This run uses the ASAP7 PDK with modified .lib files. The gates' delay, capacitance and power values were changed, so the results differ from those of the original ASAP7. The other PDK files (.lef, .gds, wire RC) are unchanged.

--- src/rtl/burst_arbiter_ctrl_if.sv ---
// Bus bundle between the two burst requesters, the arbiter controller and the
// shared burst memory datapath.
interface burst_arbiter_ctrl_if #(
  parameter int ADDR_WIDTH = 5,
  parameter int DATA_WIDTH = 8,
  parameter int BURST_LEN  = 8,
  parameter int LEN_WIDTH  = $clog2(BURST_LEN + 1)
);
  logic [1:0]              req;
  logic [1:0]              req_wr;
  logic [2*ADDR_WIDTH-1:0] req_addr;
  logic [2*LEN_WIDTH-1:0]  req_len;
  logic [2*DATA_WIDTH-1:0] req_wdata;
  logic [1:0]              gnt;
  logic [1:0]              beat_ack;
  logic [1:0]              rd_valid;
  logic [DATA_WIDTH-1:0]   rd_data;
  logic [1:0]              len_err;
  logic                    busy;
  logic                    mem_burst_en;
  logic [ADDR_WIDTH-1:0]   mem_addr_top;
  logic                    mem_wren;
  logic                    mem_rden;
  logic [DATA_WIDTH-1:0]   mem_wr_data;
  logic [DATA_WIDTH-1:0]   mem_rd_data;

  modport master (
    output req, req_wr, req_addr, req_len, req_wdata, mem_rd_data,
    input  gnt, beat_ack, rd_valid, rd_data, len_err, busy,
           mem_burst_en, mem_addr_top, mem_wren, mem_rden, mem_wr_data
  );

  modport slave (
    input  req, req_wr, req_addr, req_len, req_wdata, mem_rd_data,
    output gnt, beat_ack, rd_valid, rd_data, len_err, busy,
           mem_burst_en, mem_addr_top, mem_wren, mem_rden, mem_wr_data
  );
endinterface

--- src/rtl/burst_arbiter_ctrl.sv ---
// Round-robin arbiter for two burst requesters sharing one burst memory;
// sequences one beat per cycle and keeps burst_en runs below BURST_LEN.
module burst_arbiter_ctrl #(
  parameter int ADDR_WIDTH = 5,
  parameter int DATA_WIDTH = 8,
  parameter int BURST_LEN  = 8,
  parameter int LEN_WIDTH  = $clog2(BURST_LEN + 1)
) (
  input logic                 clk,
  input logic                 rstn,
  burst_arbiter_ctrl_if.slave bus
);
  typedef enum logic [1:0] {IDLE, XFER, DRAIN} state_e;

  state_e                state_q, state_d;
  logic                  rr_q, rr_d;
  logic                  win_q, win_d;
  logic                  wr_q, wr_d;
  logic [ADDR_WIDTH-1:0] addr_q, addr_d;
  logic [LEN_WIDTH-1:0]  len_q, len_d;
  logic [LEN_WIDTH-1:0]  beat_q, beat_d;
  logic [1:0]            gnt_q, gnt_d;
  logic [1:0]            rd_valid_q, rd_valid_d;

  logic [LEN_WIDTH-1:0]  len0, len1;
  logic [1:0]            len_err, elig;
  logic                  pick;

  assign len0 = bus.req_len[0 +: LEN_WIDTH];
  assign len1 = bus.req_len[LEN_WIDTH +: LEN_WIDTH];

  always_comb begin
    len_err[0] = bus.req[0] && ((len0 == '0) || (len0 > LEN_WIDTH'(BURST_LEN)));
    len_err[1] = bus.req[1] && ((len1 == '0) || (len1 > LEN_WIDTH'(BURST_LEN)));
    elig       = bus.req & ~len_err;
    // On a tie the master that did not win last time goes next.
    pick       = (elig == 2'b11) ? ~rr_q : elig[1];
  end

  always_comb begin
    state_d = state_q;
    rr_d    = rr_q;
    win_d   = win_q;
    wr_d    = wr_q;
    addr_d  = addr_q;
    len_d   = len_q;
    beat_d  = beat_q;
    gnt_d   = gnt_q;
    unique case (state_q)
      IDLE: begin
        if (|elig) begin
          win_d   = pick;
          rr_d    = pick;
          gnt_d   = pick ? 2'b10 : 2'b01;
          addr_d  = pick ? bus.req_addr[ADDR_WIDTH +: ADDR_WIDTH] : bus.req_addr[0 +: ADDR_WIDTH];
          len_d   = pick ? len1 : len0;
          wr_d    = bus.req_wr[pick];
          beat_d  = '0;
          state_d = XFER;
        end
      end
      XFER: begin
        beat_d = beat_q + 1'b1;
        if (beat_q == len_q - 1'b1) state_d = DRAIN;
      end
      DRAIN: begin
        gnt_d   = '0;
        state_d = IDLE;
      end
      default: state_d = IDLE;
    endcase
  end

  always_comb begin
    bus.mem_burst_en = 1'b0;
    bus.mem_addr_top = '0;
    bus.mem_wren     = 1'b0;
    bus.mem_rden     = 1'b0;
    bus.mem_wr_data  = '0;
    bus.beat_ack     = '0;
    rd_valid_d       = '0;
    if (state_q == XFER) begin
      bus.mem_burst_en = (beat_q != '0);
      bus.mem_addr_top = addr_q + ADDR_WIDTH'(beat_q);
      bus.mem_wren     = wr_q;
      bus.mem_rden     = ~wr_q;
      if (wr_q) begin
        bus.mem_wr_data = win_q ? bus.req_wdata[DATA_WIDTH +: DATA_WIDTH]
                                : bus.req_wdata[0 +: DATA_WIDTH];
      end
      bus.beat_ack = win_q ? 2'b10 : 2'b01;
      if (!wr_q) rd_valid_d = win_q ? 2'b10 : 2'b01;
    end
  end

  always_ff @(posedge clk or negedge rstn) begin
    if (!rstn) begin
      state_q    <= IDLE;
      rr_q       <= 1'b1;
      win_q      <= 1'b0;
      wr_q       <= 1'b0;
      addr_q     <= '0;
      len_q      <= '0;
      beat_q     <= '0;
      gnt_q      <= '0;
      rd_valid_q <= '0;
    end else begin
      state_q    <= state_d;
      rr_q       <= rr_d;
      win_q      <= win_d;
      wr_q       <= wr_d;
      addr_q     <= addr_d;
      len_q      <= len_d;
      beat_q     <= beat_d;
      gnt_q      <= gnt_d;
      rd_valid_q <= rd_valid_d;
    end
  end

  // Memory registers its own read output, so the data is already aligned
  // with the registered rd_valid one cycle after the read beat.
  assign bus.rd_data  = (|rd_valid_q) ? bus.mem_rd_data : '0;
  assign bus.rd_valid = rd_valid_q;
  assign bus.gnt      = gnt_q;
  assign bus.len_err  = len_err;
  assign bus.busy     = (state_q != IDLE);
endmodule

--- src/flat_wrapper.sv ---
// flat-port wrapper written by rule: the top's interface ports become plain ports
module burst_arbiter_ctrl_flat 
#(
  parameter int ADDR_WIDTH = 5,
  parameter int DATA_WIDTH = 8,
  parameter int BURST_LEN  = 8,
  parameter int LEN_WIDTH  = $clog2(BURST_LEN + 1)
)
  (clk, rstn, bus_req, bus_req_wr, bus_req_addr, bus_req_len, bus_req_wdata, bus_mem_rd_data, bus_gnt, bus_beat_ack, bus_rd_valid, bus_rd_data, bus_len_err, bus_busy, bus_mem_burst_en, bus_mem_addr_top, bus_mem_wren, bus_mem_rden, bus_mem_wr_data);
  burst_arbiter_ctrl_if #(.ADDR_WIDTH(ADDR_WIDTH), .DATA_WIDTH(DATA_WIDTH), .BURST_LEN(BURST_LEN), .LEN_WIDTH(LEN_WIDTH)) bus_i ();
  input logic clk;
  input logic rstn;
  input wire logic [$bits(bus_i.req)-1:0] bus_req;
  input wire logic [$bits(bus_i.req_wr)-1:0] bus_req_wr;
  input wire logic [$bits(bus_i.req_addr)-1:0] bus_req_addr;
  input wire logic [$bits(bus_i.req_len)-1:0] bus_req_len;
  input wire logic [$bits(bus_i.req_wdata)-1:0] bus_req_wdata;
  input wire logic [$bits(bus_i.mem_rd_data)-1:0] bus_mem_rd_data;
  output wire logic [$bits(bus_i.gnt)-1:0] bus_gnt;
  output wire logic [$bits(bus_i.beat_ack)-1:0] bus_beat_ack;
  output wire logic [$bits(bus_i.rd_valid)-1:0] bus_rd_valid;
  output wire logic [$bits(bus_i.rd_data)-1:0] bus_rd_data;
  output wire logic [$bits(bus_i.len_err)-1:0] bus_len_err;
  output wire logic [$bits(bus_i.busy)-1:0] bus_busy;
  output wire logic [$bits(bus_i.mem_burst_en)-1:0] bus_mem_burst_en;
  output wire logic [$bits(bus_i.mem_addr_top)-1:0] bus_mem_addr_top;
  output wire logic [$bits(bus_i.mem_wren)-1:0] bus_mem_wren;
  output wire logic [$bits(bus_i.mem_rden)-1:0] bus_mem_rden;
  output wire logic [$bits(bus_i.mem_wr_data)-1:0] bus_mem_wr_data;
  assign bus_i.req = bus_req;
  assign bus_i.req_wr = bus_req_wr;
  assign bus_i.req_addr = bus_req_addr;
  assign bus_i.req_len = bus_req_len;
  assign bus_i.req_wdata = bus_req_wdata;
  assign bus_i.mem_rd_data = bus_mem_rd_data;
  assign bus_gnt = bus_i.gnt;
  assign bus_beat_ack = bus_i.beat_ack;
  assign bus_rd_valid = bus_i.rd_valid;
  assign bus_rd_data = bus_i.rd_data;
  assign bus_len_err = bus_i.len_err;
  assign bus_busy = bus_i.busy;
  assign bus_mem_burst_en = bus_i.mem_burst_en;
  assign bus_mem_addr_top = bus_i.mem_addr_top;
  assign bus_mem_wren = bus_i.mem_wren;
  assign bus_mem_rden = bus_i.mem_rden;
  assign bus_mem_wr_data = bus_i.mem_wr_data;
  burst_arbiter_ctrl #(.ADDR_WIDTH(ADDR_WIDTH), .DATA_WIDTH(DATA_WIDTH), .BURST_LEN(BURST_LEN), .LEN_WIDTH(LEN_WIDTH)) u_core (.clk(clk), .rstn(rstn), .bus(bus_i));
endmodule
--- config.mk ---
export PLATFORM = asap7
export DESIGN_NAME = burst_arbiter_ctrl_flat
export DESIGN_NICKNAME = d
export VERILOG_FILES = /design/src/rtl/burst_arbiter_ctrl_if.sv /design/src/rtl/burst_arbiter_ctrl.sv /design/src/flat_wrapper.sv
export SDC_FILE = /design/constraint.sdc
export NUM_CORES = 1
export LEC_CHECK = 0
export ABC_AREA = 1
export BUFFER_PORTS_ARGS = -buffer_cell BUFx2_ASAP7_75t_R
export CAP_MARGIN = 30
export CORE_ASPECT_RATIO = 1.1
export CORE_MARGIN = 2.5
export CORE_UTILIZATION = 50
export CORNER = TC
export CTS_CLUSTER_DIAMETER = 10
export DETAILED_ROUTE_END_ITERATION = 10
export GPL_ROUTABILITY_DRIVEN = 0
export PLACE_DENSITY_LB_ADDON = 0.15
export SLEW_MARGIN = 5
export SYNTH_ARGS = -nofsm -noshare
export SYNTH_HDL_FRONTEND = slang
export SYNTH_SLANG_ARGS = --single-unit
export TC_NLDM_LIB_FILES = /design/modified/asap7sc7p5t_AO_RVT_TT_nldm_211120.lib /design/modified/asap7sc7p5t_INVBUF_RVT_TT_nldm_220122.lib /design/modified/asap7sc7p5t_OA_RVT_TT_nldm_211120.lib /design/modified/asap7sc7p5t_SIMPLE_RVT_TT_nldm_211120.lib /design/modified/asap7sc7p5t_SEQ_RVT_TT_nldm_220123.lib
--- constraint.sdc ---
# times in ps, capacitances in fF
create_clock -name clk -period 330 [get_ports clk]
set_input_delay 33 -clock clk [delete_from_list [all_inputs] [get_ports clk]]
set_output_delay 33 -clock clk [all_outputs]
set_load 5 [all_outputs]
--- asap7_excerpts/config.mk ---
# Some lines of asap7/config.mk
# The design's config.mk overrides what is set with ?=.
export DONT_USE_CELLS          = *x1p*_ASAP7* *xp*_ASAP7*
export DONT_USE_CELLS          += SDF* ICG*
export PLACE_DENSITY ?= 0.60
export MIN_ROUTING_LAYER       ?= M2
export MIN_CLK_ROUTING_LAYER   ?= M4
export MAX_ROUTING_LAYER       ?= M7
--- asap7_excerpts/tech.lef ---
# Some lines of asap7/lef/asap7_tech_1x_201209.lef
LAYER M1
  TYPE ROUTING ;
  DIRECTION VERTICAL ;
  PITCH 0.036 ;
  WIDTH 0.018 ;
END M1
LAYER M2
  TYPE ROUTING ;
  DIRECTION HORIZONTAL ;
  WIDTH 0.018 ;
  PITCH 0.045 0.036 ;
END M2
LAYER M3
  TYPE ROUTING ;
  DIRECTION VERTICAL ;
  PITCH 0.036 ;
  WIDTH 0.018 ;
END M3
LAYER M4
  TYPE ROUTING ;
  DIRECTION HORIZONTAL ;
  PITCH 0.048 ;
  WIDTH 0.024 ;
END M4
LAYER M5
  TYPE ROUTING ;
  DIRECTION VERTICAL ;
  PITCH 0.048 ;
  WIDTH 0.024 ;
END M5
LAYER M6
  TYPE ROUTING ;
  DIRECTION HORIZONTAL ;
  PITCH 0.064 ;
  WIDTH 0.032 ;
END M6
LAYER M7
  TYPE ROUTING ;
  DIRECTION VERTICAL ;
  PITCH 0.064 ;
  WIDTH 0.032 ;
  TYPE ROUTING ;
  DIRECTION VERTICAL ;
END M7
# Some lines of asap7/lef/asap7sc7p5t_28_R_1x_220121a.lef
SITE asap7sc7p5t
  CLASS CORE ;
  SIZE 0.054 BY 0.270 ;
END asap7sc7p5t
--- asap7_excerpts/setRC.tcl ---
# Some lines of asap7/setRC.tcl
# Resistance in kohm and capacitance in fF, per um of wire. Final timing uses extracted values instead.
set_layer_rc -layer M2 -resistance 4.62311E-02 -capacitance 1.84542E-01
set_layer_rc -layer M3 -resistance 3.63251E-02 -capacitance 1.53955E-01
set_layer_rc -layer M4 -resistance 2.03083E-02 -capacitance 1.89434E-01
set_layer_rc -layer M5 -resistance 1.93005E-02 -capacitance 1.71593E-01
set_layer_rc -layer M6 -resistance 1.18619E-02 -capacitance 1.76146E-01
set_layer_rc -layer M7 -resistance 1.25311E-02 -capacitance 1.47030E-01
set_wire_rc -signal -resistance 3.23151E-02 -capacitance 1.73323E-01
set_wire_rc -clock -resistance 5.13971E-02 -capacitance 1.44549E-01
--- asap7_excerpts/modified/cells.lib ---
/* modified .lib: these are not the original PDK's values */
/* An excerpt, not the whole library; the values are the modified ones that the flow read. Cells:
   for some kinds of gate, the type with the most instances after synthesis of the first run. It
   also covers part of the worst setup path after synthesis of the first run. Delay tables are given
   for some arcs of that path, cut to the rows and columns near its slews and loads. Where several
   tables fit an arc's edges, the slowest sets its delay; tables that set no delay on this path are
   left out. Further tables are examples, with their first few index points only. Units and nominal
   conditions, the same in each file, are given once. Other cells, attributes and tables are
   omitted. */
/* /design/modified/asap7sc7p5t_AO_RVT_TT_nldm_211120.lib (modified) */
library (asap7sc7p5t_AO_RVT_TT_nldm_211120) {
  delay_model : table_lookup;
  capacitive_load_unit (1,ff);
  leakage_power_unit : "1pW";
  time_unit : "1ps";
  voltage_unit : "1V";
  nom_voltage : 0.7;
  lu_table_template (delay_template_7x7_x1) {
    variable_1 : input_net_transition;
    variable_2 : total_output_net_capacitance;
  }
  power_lut_template (power_template_7x7_x1) {
    variable_1 : input_transition_time;
    variable_2 : total_output_net_capacitance;
  }
  cell (AOI21x1_ASAP7_75t_R) {
    area : 0.11664;
    leakage_power () {
      value : 115.533;
    }
    pin (Y) {
      direction : output;
      function : "(!A1 * !B) + (!A2 * !B)";
      max_capacitance : 23.04;
      timing () {
        related_pin : "A2";
        timing_sense : negative_unate;
        timing_type : combinational;
        cell_rise (delay_template_7x7_x1) {
          index_1 ("10, 20, 40");
          index_2 ("0.36, 0.72, 1.44");
          values ( \
            "7.5517, 8.60228, 10.7216", \
            "9.22713, 10.4461, 12.7056", \
            "11.599, 13.0805, 15.8035" \
          );
        }
      }
      internal_power () {
        related_pin : "B";
        when : "(!A1 * !A2)";
        rise_power (power_template_7x7_x1) {
          index_1 ("5, 10, 20");
          index_2 ("0.36, 0.72, 1.44");
          values ( \
            "0.25873, 0.262756, 0.267668", \
            "0.25287, 0.257877, 0.262407", \
            "0.252603, 0.252541, 0.254113" \
          );
        }
      }
    }
    pin (A1) {
      direction : input;
      capacitance : 1.24602;
    }
    pin (A2) {
      direction : input;
      capacitance : 1.07888;
    }
    pin (B) {
      direction : input;
      capacitance : 1.27049;
    }
  }
}
/* /design/modified/asap7sc7p5t_INVBUF_RVT_TT_nldm_220122.lib (modified) */
library (asap7sc7p5t_INVBUF_RVT_TT_nldm_211120) {
  lu_table_template (delay_template_7x7_x1) {
    variable_1 : input_net_transition;
    variable_2 : total_output_net_capacitance;
  }
  cell (BUFx2_ASAP7_75t_R) {
    area : 0.0729;
    leakage_power () {
      value : 109.141;
    }
    pin (Y) {
      direction : output;
      function : "A";
      max_capacitance : 92.16;
      timing () {
        related_pin : "A";
        timing_sense : positive_unate;
        timing_type : combinational;
        cell_rise (delay_template_7x7_x1) {
          index_1 ("5, 10, 20");
          index_2 ("1.44, 2.88");
          values ( \
            "16.7963, 20.0848", \
            "18.5594, 21.7788", \
            "21.7635, 25.0047" \
          );
        }
      }
    }
    pin (A) {
      direction : input;
      capacitance : 0.507565;
    }
  }
  cell (INVx1_ASAP7_75t_R) {
    area : 0.04374;
    leakage_power () {
      value : 24.5562;
    }
    pin (Y) {
      direction : output;
      function : "!A";
      max_capacitance : 46.08;
      timing () {
        related_pin : "A";
        timing_sense : negative_unate;
        timing_type : combinational;
        cell_fall (delay_template_7x7_x1) {
          index_1 ("20, 40");
          index_2 ("1.44, 2.88");
          values ( \
            "13.6418, 18.7697", \
            "18.1791, 25.0749" \
          );
        }
      }
    }
    pin (A) {
      direction : input;
      capacitance : 0.60133;
    }
  }
}
/* /design/modified/asap7sc7p5t_OA_RVT_TT_nldm_211120.lib (modified) */
library (asap7sc7p5t_OA_RVT_TT_nldm_211120) {
  lu_table_template (delay_template_7x7_x1) {
    variable_1 : input_net_transition;
    variable_2 : total_output_net_capacitance;
  }
  cell (OA21x2_ASAP7_75t_R) {
    area : 0.10206;
    leakage_power () {
      value : 78.2417;
    }
    pin (Y) {
      direction : output;
      function : "(A1 * B) + (A2 * B)";
      max_capacitance : 92.16;
    }
    pin (A1) {
      direction : input;
      capacitance : 0.427107;
    }
    pin (A2) {
      direction : input;
      capacitance : 0.450366;
    }
    pin (B) {
      direction : input;
      capacitance : 0.440944;
    }
  }
  cell (OA22x2_ASAP7_75t_R) {
    area : 0.1458;
    pin (Y) {
      direction : output;
      function : "(A1 * B1) + (A1 * B2) + (A2 * B1) + (A2 * B2)";
      max_capacitance : 92.16;
      timing () {
        related_pin : "A2";
        timing_sense : positive_unate;
        timing_type : combinational;
        when : "(!A1 * B1 * !B2)";
        cell_fall (delay_template_7x7_x1) {
          index_1 ("5, 10");
          index_2 ("1.44, 2.88, 5.76");
          values ( \
            "23.4704, 26.9369, 32.5784", \
            "24.729, 28.1951, 33.8379" \
          );
        }
      }
    }
    pin (A1) {
      direction : input;
      capacitance : 0.421371;
    }
    pin (A2) {
      direction : input;
      capacitance : 0.451115;
    }
    pin (B1) {
      direction : input;
      capacitance : 0.385117;
    }
    pin (B2) {
      direction : input;
      capacitance : 0.427087;
    }
  }
}
/* /design/modified/asap7sc7p5t_SIMPLE_RVT_TT_nldm_211120.lib (modified) */
library (asap7sc7p5t_SIMPLE_RVT_TT_nldm_211120) {
  lu_table_template (delay_template_7x7_x1) {
    variable_1 : input_net_transition;
    variable_2 : total_output_net_capacitance;
  }
  power_lut_template (power_template_7x7_x1) {
    variable_1 : input_transition_time;
    variable_2 : total_output_net_capacitance;
  }
  cell (AND2x2_ASAP7_75t_R) {
    area : 0.08748;
    leakage_power () {
      value : 143.795;
    }
    pin (Y) {
      direction : output;
      function : "(A * B)";
      max_capacitance : 92.16;
      timing () {
        related_pin : "A";
        timing_sense : positive_unate;
        timing_type : combinational;
        cell_rise (delay_template_7x7_x1) {
          index_1 ("5, 10");
          index_2 ("1.44, 2.88");
          values ( \
            "22.3686, 26.4934", \
            "23.763, 27.8753" \
          );
        }
      }
    }
    pin (A) {
      direction : input;
      capacitance : 0.425327;
    }
    pin (B) {
      direction : input;
      capacitance : 0.463163;
    }
  }
  cell (FAx1_ASAP7_75t_R) {
    area : 0.20412;
    leakage_power () {
      value : 180.361;
    }
    pin (CON) {
      direction : output;
      function : "(!A * !B) + (!A * !CI) + (!B * !CI)";
      max_capacitance : 46.08;
      timing () {
        related_pin : "CI";
        timing_sense : negative_unate;
        timing_type : combinational;
        when : "(!A * B)";
        cell_rise (delay_template_7x7_x1) {
          index_1 ("5, 10");
          index_2 ("0.72, 1.44");
          values ( \
            "15.1939, 19.9742", \
            "16.4593, 21.2196" \
          );
        }
      }
    }
    pin (SN) {
      direction : output;
      function : "(A * B * !CI) + (A * !B * CI) + (!A * B * CI) + (!A * !B * !CI)";
      max_capacitance : 46.08;
    }
    pin (A) {
      direction : input;
      capacitance : 1.55292;
    }
    pin (B) {
      direction : input;
      capacitance : 1.6972;
    }
    pin (CI) {
      direction : input;
      capacitance : 1.27029;
    }
  }
  cell (NAND2x1_ASAP7_75t_R) {
    area : 0.08748;
    leakage_power () {
      value : 60.2154;
    }
    pin (Y) {
      direction : output;
      function : "(!A) + (!B)";
      max_capacitance : 46.08;
      timing () {
        related_pin : "A";
        timing_sense : negative_unate;
        timing_type : combinational;
        cell_rise (delay_template_7x7_x1) {
          index_1 ("5, 10");
          index_2 ("0.72, 1.44, 2.88");
          values ( \
            "12.8676, 16.5432, 23.7123", \
            "14.9947, 18.791, 25.9361" \
          );
        }
      }
      internal_power () {
        related_pin : "B";
        rise_power (power_template_7x7_x1) {
          index_1 ("5, 10, 20");
          index_2 ("0.72, 1.44");
          values ( \
            "0.281148, 0.292332", \
            "0.270087, 0.27885", \
            "0.259145, 0.265813" \
          );
        }
      }
    }
    pin (A) {
      direction : input;
      capacitance : 0.792146;
    }
    pin (B) {
      direction : input;
      capacitance : 0.792265;
    }
  }
  cell (NOR2x1_ASAP7_75t_R) {
    area : 0.08748;
    leakage_power () {
      value : 59.9058;
    }
    pin (Y) {
      direction : output;
      function : "(!A * !B)";
      max_capacitance : 46.08;
      timing () {
        related_pin : "A";
        timing_sense : negative_unate;
        timing_type : combinational;
        cell_rise (delay_template_7x7_x1) {
          index_1 ("5, 10");
          index_2 ("0.72, 1.44, 2.88");
          values ( \
            "11.5852, 15.0874, 21.9867", \
            "13.4621, 16.9919, 23.9271" \
          );
        }
      }
    }
    pin (A) {
      direction : input;
      capacitance : 1.15156;
    }
    pin (B) {
      direction : input;
      capacitance : 1.16976;
    }
  }
  cell (OR2x2_ASAP7_75t_R) {
    area : 0.08748;
    pin (Y) {
      direction : output;
      function : "(A) + (B)";
      max_capacitance : 92.16;
      timing () {
        related_pin : "A";
        timing_sense : positive_unate;
        timing_type : combinational;
        cell_fall (delay_template_7x7_x1) {
          index_1 ("40, 80, 160");
          index_2 ("1.44, 2.88, 5.76");
          values ( \
            "21.3843, 23.6988, 27.5506", \
            "25.9475, 28.3988, 32.3639", \
            "32.1925, 34.8294, 39.0313" \
          );
        }
      }
    }
    pin (A) {
      direction : input;
      capacitance : 0.521919;
    }
    pin (B) {
      direction : input;
      capacitance : 0.536387;
    }
  }
  cell (OR3x1_ASAP7_75t_R) {
    area : 0.08748;
    leakage_power () {
      value : 65.1991;
    }
    pin (Y) {
      direction : output;
      function : "(A) + (B) + (C)";
      max_capacitance : 46.08;
    }
    pin (A) {
      direction : input;
      capacitance : 0.609254;
    }
    pin (B) {
      direction : input;
      capacitance : 0.569654;
    }
    pin (C) {
      direction : input;
      capacitance : 0.569948;
    }
  }
  cell (TIEHIx1_ASAP7_75t_R) {
    area : 0.04374;
    leakage_power () {
      value : 0.675161;
    }
    pin (H) {
      direction : output;
      function : "1";
    }
  }
  cell (XOR2x2_ASAP7_75t_R) {
    area : 0.16038;
    leakage_power () {
      value : 160.328;
    }
    pin (Y) {
      direction : output;
      function : "(A * !B) + (!A * B)";
      max_capacitance : 92.16;
      timing () {
        related_pin : "A";
        timing_sense : positive_unate;
        timing_type : combinational;
        when : "!B";
        cell_rise (delay_template_7x7_x1) {
          index_1 ("5, 10");
          index_2 ("1.44, 2.88");
          values ( \
            "16.3501, 19.123", \
            "17.2063, 19.9773" \
          );
        }
      }
    }
    pin (A) {
      direction : input;
      capacitance : 0.985296;
    }
    pin (B) {
      direction : input;
      capacitance : 1.04007;
    }
  }
}
/* /design/modified/asap7sc7p5t_SEQ_RVT_TT_nldm_220123.lib (modified) */
library (asap7sc7p5t_SEQ_RVT_TT_nldm_220123) {
  lu_table_template (delay_template_7x7) {
    variable_1 : input_net_transition;
    variable_2 : total_output_net_capacitance;
  }
  power_lut_template (passive_power_template_7x1) {
    variable_1 : input_transition_time;
  }
  cell (DFFASRHQNx1_ASAP7_75t_R) {
    area : 0.37908;
    leakage_power () {
      value : 199.103;
    }
    pin (QN) {
      direction : output;
      function : "IQN";
      max_capacitance : 46.08;
      timing () {
        related_pin : "CLK";
        timing_sense : non_unate;
        timing_type : rising_edge;
        cell_fall (delay_template_7x7) {
          index_1 ("5, 10");
          index_2 ("2.88, 5.76");
          values ( \
            "84.6923, 101.613", \
            "86.8712, 103.792" \
          );
        }
      }
    }
    pin (CLK) {
      direction : input;
      capacitance : 0.527705;
      internal_power () {
        when : "(!D * !RESETN * !SETN * !QN)";
        rise_power (passive_power_template_7x1) {
          index_1 ("5, 10");
          values ( \
            "0.416542, 0.412008" \
          );
        }
      }
    }
    pin (D) {
      direction : input;
      capacitance : 0.640314;
    }
    pin (RESETN) {
      direction : input;
      capacitance : 0.843361;
    }
    pin (SETN) {
      direction : input;
      capacitance : 1.23057;
    }
    ff (IQN,IQNN) {
      clear : "!SETN";
      clocked_on : "CLK";
      next_state : "!D";
      preset : "!RESETN";
    }
  }
}
# results with the modified .lib
# The excerpt's cells in the synthesized netlist of the first run
# synth_cell_usage
cell,n,area_um2
AOI21x1,27,3.149
INVx1,23,1.006
DFFASRHQNx1,22,8.340
NAND2x1,22,1.925
AND2x2,21,1.837
OA21x2,12,1.225
OR3x1,7,0.612
XOR2x2,5,0.802
OR2x2,5,0.437
NOR2x1,3,0.262
BUFx2,3,0.219
FAx1,2,0.408
OA22x2,1,0.146
TIEHIx1,1,0.044
types not in the excerpt (14),49,5.322
all cells,203,25.734

# Cell delays on the worst setup path before layout of the first run
# OpenSTA, ideal clock, no wires.
# synth_launch
path_type,register to output
launch_clock_arrival_ps,0.0
# synth_path_arcs
cell,arc,edges,input_slew_ps,fanout,output_load_fF,arc_delay_ps
DFFASRHQNx1,CLK -> QN,rise -> fall,0.0,5,3.45,85.9
OR2x2,A -> Y,fall -> fall,52.7,2,1.75,23.3
FAx1,CI -> CON,fall -> rise,8.9,1,0.60,15.4
INVx1,A -> Y,rise -> fall,33.6,3,2.14,19.8
OA21x2,A1 -> Y,fall -> fall,22.3,1,0.45,24.5
OA22x2,A2 -> Y,fall -> fall,9.1,2,1.53,24.7
AOI21x1,A2 -> Y,fall -> rise,12.5,1,0.44,8.2
OA21x2,B -> Y,rise -> rise,14.9,1,5.00,30.8
# synth_path_end
t_arrival_ps,232.6
required_time_ps,297.0
path_slack_ps,64.4

# results with the modified .lib
==> results of run 1 <==
## power by group through the flow
stage	registers (mW)	clock network (mW)	logic (mW)
5_1_grt	0.232	0.0418	0.649
3_3_place_gp	0.234	0	0.591
6_report	0.229	0.0398	0.623
4_1_cts	0.228	0.0401	0.624
3_5_place_dp	0.235	0	0.594
2_1_floorplan	0.233	0	0.463
## area by class of cell
type | instances | area, um2 | area share [%]
Sequential cell | 22 | 8.34 | 23.2
Clock buffer | 3 | 0.219 | 0.610
Inverter | 29 | 1.40 | 3.90
Timing Repair Buffer | 107 | 8.02 | 22.3
Multi-Input combinational cell | 145 | 15.4 | 42.8
Tap cell | 54 | 1.57 | 4.39
Tie cell | 22 | 0.962 | 2.68
## timing repair
action	4_1_cts	5_1_grt
setup buffers	3	0
resized for setup	3	3
pin swaps	0	1
hold endpoints to repair	31	2
hold buffers	17	2
setup endpoints to repair	3	11
## worst max path at each step
| stage | endpoint | startpoint | cells past startpoint |
|---|---|---|---|
| finish | bus_mem_addr_top[4] | u_core.beat_q[0]$_DFFE_PN0P_ | 8 |
| global placement | bus_mem_addr_top[4] | u_core.addr_q[0]$_DFFE_PN0P_ | 8 |
| global route | bus_mem_addr_top[4] | u_core.addr_q[1]$_DFFE_PN0P_ | 7 |
| CTS | bus_mem_addr_top[2] | u_core.beat_q[0]$_DFFE_PN0P_ | 7 |
| floorplan | bus_mem_addr_top[4] | u_core.beat_q[0]$_DFFE_PN0P_ | 7 |
| detailed placement | bus_mem_addr_top[4] | u_core.addr_q[0]$_DFFE_PN0P_ | 8 |
## worst max-delay path, delay by kind of cell (launching register included)
family	cells	cell delay (ps)
buffers and inverters	2	39
adder cells (fa/ha/maj)	1	16
AO/OA/AOI/OAI	4	81
flip-flops	1	90
AND/OR/NAND/NOR	1	22
## metal layers
layer	wire, um	GRT usage (%)	vias to the layer above
M7	0	0	-
M6	0	0	0
M5	93	3.80	0
M4	77	2.76	55
M3	292	10.4	126
M2	212	10.2	1105
M1	-	-	879
## logic make-up after synthesis
group                    Yosys count  share of synthesized area, %
AND/OR/NAND/NOR                   72                          26.6
AO/OA/AOI/OAI                     64                          27.1
buffers and inverters             35                          7.71
flip-flops                        22                          32.4
XOR/XNOR                           7                          4.36
adder cells (fa/ha/maj)            2                          1.59
other                              1                         0.170
## registers in the layout, indices dropped and copies added, names as in the netlist
signal / count
u_core.win_q: 1
u_core.state_q: 2
u_core.len_q: 4
u_core.wr_q: 1
u_core.bus.gnt: 2
u_core.rr_q: 1
u_core.beat_q: 4
u_core.addr_q: 5
u_core.bus.rd_valid: 2
## cells in the mapped netlist (5+ instances only)
master,instances,area (um2)
AO21x1,16,1.40
XOR2x2,5,0.802
NAND2x2,7,1.02
INVx1,23,1.01
AND2x2,21,1.84
AOI21x1,27,3.15
DFFASRHQNx1,22,8.34
NAND2x1,22,1.92
OR3x1,7,0.612
OA21x2,12,1.22
OR2x2,5,0.437
OAI21x1,5,0.583
INVx2,5,0.292
==> impl_metrics.tcl, run 1 <==
set metrics [dict create \
    outcome "finished clean" \
    crit_chain "OR2x2 -> FAx1 -> INVx1 -> OA21x2 -> OA22x2 -> AOI21x1 -> OA21x2 -> BUFx6f" \
    end_kind "output port" \
    layout_commonest_cell "BUFx2" \
    period_share_pct 99.7 \
    placed_area_um2 33.9 \
    design_area_um2 35.9 \
    timing.hold.ws_ps 2.15 \
    p_switching_uw 354 \
    hold_viol 0 \
    clkLatencyLatePin_ps 48 \
    synthFlopType "DFFASRHQNx1" \
    vias_per_cell 5.67 \
    slowest_delay_ps 90 \
    routedWlPerCell_um 1.77 \
    clkPwrFrac_pct 4.5 \
    final_nets 380 \
    required_ps 297 \
    cp_max_fo 3 \
    synth.ff_latch_count 22 \
    die_w_um 11.8 \
    drc 0 \
    post-dp-hpwl_um 569 \
    irDropWorstVdd_uv 5700 \
    num_vias 2165 \
    power.internal_uw 538 \
    total_power_uw 892 \
    pwr-share-seq_pct 25.7 \
    utilization_pct 72.9 \
    ctsRootBufferMaster "BUFx2" \
    area_growth_pct 39.4 \
    clk_pin_slew_worst_paths_ps 41 \
    grt_max_degree 13 \
    fin_cells 382 \
    final_cell_mix "99 x BUFx2, 27 x AOI21x1" \
    cap_viol_max_count 0 \
    p_per_area_mw_per_mm2 24900 \
    hp-start "bus_req_addr[2]" \
    netlist_area_um2 25.7 \
    critPathSlowestCell "DFFASRHQNx1" \
    hold_depth 3 \
    synthArstFlopShare_pct 100 \
    gr-total-overflow 0 \
    postSynthAreaPerCell_um2 0.127 \
    rsz0062_at_grt "yes" \
    period_minus_slack_ps 329 \
    worst_slew_pin_slew_ps 115 \
    cts_inserted_buffers 3 \
    path_class "reg -> out" \
    maxSlewHeadroom_pct 64.0 \
    cts_buffer_depth 2 \
    ys.warnings.count 1 \
    synth_seq_area_share_pct 32.4 \
    place_ws_ps 46.5 \
    fin_ws_ps 0.993 \
    drv_slew 0 \
    wl_um 675 \
    coreArea_um2 49.2 \
    start_kind "register" \
    portBuffers 80 \
    cts_num_sinks 22 \
    place_inst 357 \
    synthDistinctLibCells 28 \
    grtUsageTotal_pct 5.50 \
    pwr-share-comb_pct 69.9 \
    grt_pass1_wl_um 1040 \
    htree_levels 1 \
    row_count 27 \
    switching_share_pct 39.7 \
    min_to "u_core.addr_q[2]$_DFFE_PN0P_" \
    syn_inst 203 \
    io_pins 81 \
    fmax_mhz 3040 \
    r2r_start "u_core.state_q[1]$_DFFE_PN0P_" \
    r2r_cells 7 \
    layout-drive-gt1-share_pct 52.4 \
    initial_core_util_pct 52.3 \
    fin_skew_ps 5.21 \
    first_pass_iters 2 \
    setup_viol 0 \
    die-area_um2 148 \
    postRouteAntennaNets 0 \
    reg2reg_slack_ps 35 \
    nFillCells 283 \
    reg2reg_to "u_core.addr_q[0]$_DFFE_PN0P_" \
    dr.first_iter.drc_count 36 \
    diodes 0 \
    min_path_type "in -> reg" \
    die_h_um 12.5 \
    grt_pass1_vias 2151 \
    tritoncts "done" \
    critPathArrivalTime_ps 296 \
    fin_tns_setup_ps 0 \
    leakagePower_nw 19.7 \
    crit_path_frequent_cell "OA21x2" \
]
Note: power is estimated with default switching activity, not from simulation.
==> inputs of run 2 (changes only) <==
Settings changed: CELL_PAD_IN_SITES_DETAIL_PLACEMENT set to 1, CELL_PAD_IN_SITES_GLOBAL_PLACEMENT set to 2, CORE_UTILIZATION 50 to 32.
Clock period 330 ps to 410 ps, I/O delays scaled along.
# results with the modified .lib
==> run 2 against run 1 <==
Worst setup slack gained 43 ps. First-iteration DRC count grew 42%. Sequential power shrank 17%. Total power shrank 23%. Largest cell class unchanged. Non-clock buffer count shrank 16. Critical endpoint unchanged. Sequential cell count is the same. Clock power grew 8.8%. Core utilization shrank 28 points. Die area grew 32%. Cell count shrank 0.26%. Sequential share of layout area grew 0.56 points. Final area shrank 2.4%.
==> impl_metrics.tcl, run 2 (synthesis gave the netlist of run 1 again) <==
set metrics [dict create \
    fmax_mhz 2730 \
    cts_buffer_depth 2 \
    clkLatencyLatePin_ps 49 \
    drc 0 \
    critPathArrivalTime_ps 325 \
    fin_skew_ps 5.02 \
    slowest_delay_ps 106 \
    seq_area_um2 8.34 \
    nFillCells 583 \
    crit_chain "OR2x2 -> FAx1 -> INVx1 -> OA21x2 -> OA22x2 -> AOI21x1 -> OA21x2 -> BUFx2" \
    path_class "reg -> out" \
    maxSlewHeadroom_pct 54.1 \
    drv_slew 0 \
    postCtsResizedCells 0 \
    dr.first_iter.drc_count 51 \
    hold_viol 0 \
    hold_depth 3 \
    first_pass_iters 2 \
    portBuffers 80 \
    cap_viol_max_count 0 \
    postCtsSetupBuffers 0 \
    final_nets 364 \
    crit_path_frequent_cell "OA21x2" \
    vias_per_cell 5.44 \
    layout-drive-gt1-share_pct 49.8 \
    final_cell_mix "94 x BUFx2, 27 x AOI21x1, 23 x INVx1" \
    layout_commonest_cell "BUFx2" \
    post-dp-hpwl_um 604 \
    worst_slew_pin_slew_ps 147 \
    num_vias 2072 \
    gr-total-overflow 0 \
    utilization_pct 45.0 \
    die_h_um 14.4 \
    end_kind "output port" \
    wl_um 697 \
    ctsRootBufferMaster "BUFx2" \
    diodes 0 \
    postRouteAntennaNets 0 \
    setup_viol 0 \
    htree_levels 1 \
    critPathSlowestCell "DFFASRHQNx1" \
    grt_pass1_wl_um 1070 \
    outcome "finished clean" \
    top_register "u_core.addr_q" \
    grt_max_degree 23 \
    period_minus_slack_ps 366 \
    initial_core_util_pct 33.1 \
    reg_top3 "u_core.addr_q (5), u_core.beat_q (4), u_core.len_q (4)" \
    area_growth_pct 36.1 \
    fin_tns_setup_ps 0 \
    min_path_type "in -> reg" \
    grtUsageTotal_pct 4.28 \
    start_kind "register" \
    holdBufCountCts 10 \
    die_w_um 13.6 \
    cts_num_sinks 22 \
    grt_pass1_vias 2050 \
    largest_reg_flops 5 \
    place_inst 366 \
    fin_cells 381 \
    cp_max_fo 5 \
    row_count 34 \
    multi_input_area_um2 15.4 \
    die-area_um2 195 \
    rsz0062_at_grt "no" \
    cts_inserted_buffers 3 \
    total_power_uw 691 \
    io_pins 81 \
    leakagePower_nw 18.4 \
    tritoncts "done" \
    coreArea_um2 77.8 \
    p_per_area_mw_per_mm2 19700 \
    routedWlPerCell_um 1.83 \
    clk_pin_slew_worst_paths_ps 44 \
    irDropWorstVdd_uv 4020 \
    r2r_cells 5 \
    required_ps 369 \
    period_share_pct 89.4 \
]
[run 2: report_power, final]
group          internal [mW]  switching, mW  total, mW
Clock                 0.0210         0.0223     0.0433
Combinational          0.236          0.220      0.456
Sequential             0.154         0.0376      0.191
Total                  0.410          0.280      0.691
[run 2: metal layers]
layer  global-route usage (%)  up-vias  routed length [um]
M4                       2.22       44                  81
M7                          0        -                   0
M1                          -      848                   -
M2                       8.23     1076                 251
M5                       2.39        0                  57
M6                          0        0                   0
M3                       8.20      104                 306
[run 2: critical path: cells and delay by family, from the launching register on]
| family | cells | cell delay (ps) |
|---|---|---|
| AO/OA/AOI/OAI | 4 | 81 |
| adder cells (fa/ha/maj) | 1 | 16 |
| buffers and inverters | 2 | 48 |
| flip-flops | 1 | 106 |
| AND/OR/NAND/NOR | 1 | 24 |
[run 2: final timing paths]
kind	from	to	slack, ps
min	bus_req_addr[6]	u_core.addr_q[1]$_DFFE_PN0P_	3
max	u_core.beat_q[0]$_DFFE_PN0P_	bus_mem_addr_top[4]	44
min reg2reg	u_core.bus.gnt[0]$_DFFE_PN0P_	u_core.bus.gnt[0]$_DFFE_PN0P_	71
min in group asynchronous	rstn	u_core.bus.gnt[1]$_DFFE_PN0P_	6
max in group asynchronous	rstn	u_core.rr_q$_DFFE_PN1P_	338
max reg2reg	u_core.state_q[0]$_DFFE_PN0P_	u_core.addr_q[3]$_DFFE_PN0P_	78
[run 2: per-stage QoR]
step | worst slack [ps] | hold slack (ps) | area [um2]
global placement | 83.4 | 56.1 | 33.9
detailed placement | 79.6 | 55.8 | 33.9
floorplan | 136 | 7.40 | 26.7
finish | 43.6 | 2.75 | 35.0
global route | 29.3 | 0.979 | 35.0
CTS | 41.0 | 0.0326 | 35.0
[run 2: area by class of cell]
class                           count  area share [%]
Multi-Input combinational cell    145            43.9
Sequential cell                    22            23.8
Timing Repair Buffer               91            18.9
Tap cell                           68            5.66
Inverter                           29            3.95
Tie cell                           22            2.75
Clock buffer                        4            1.04
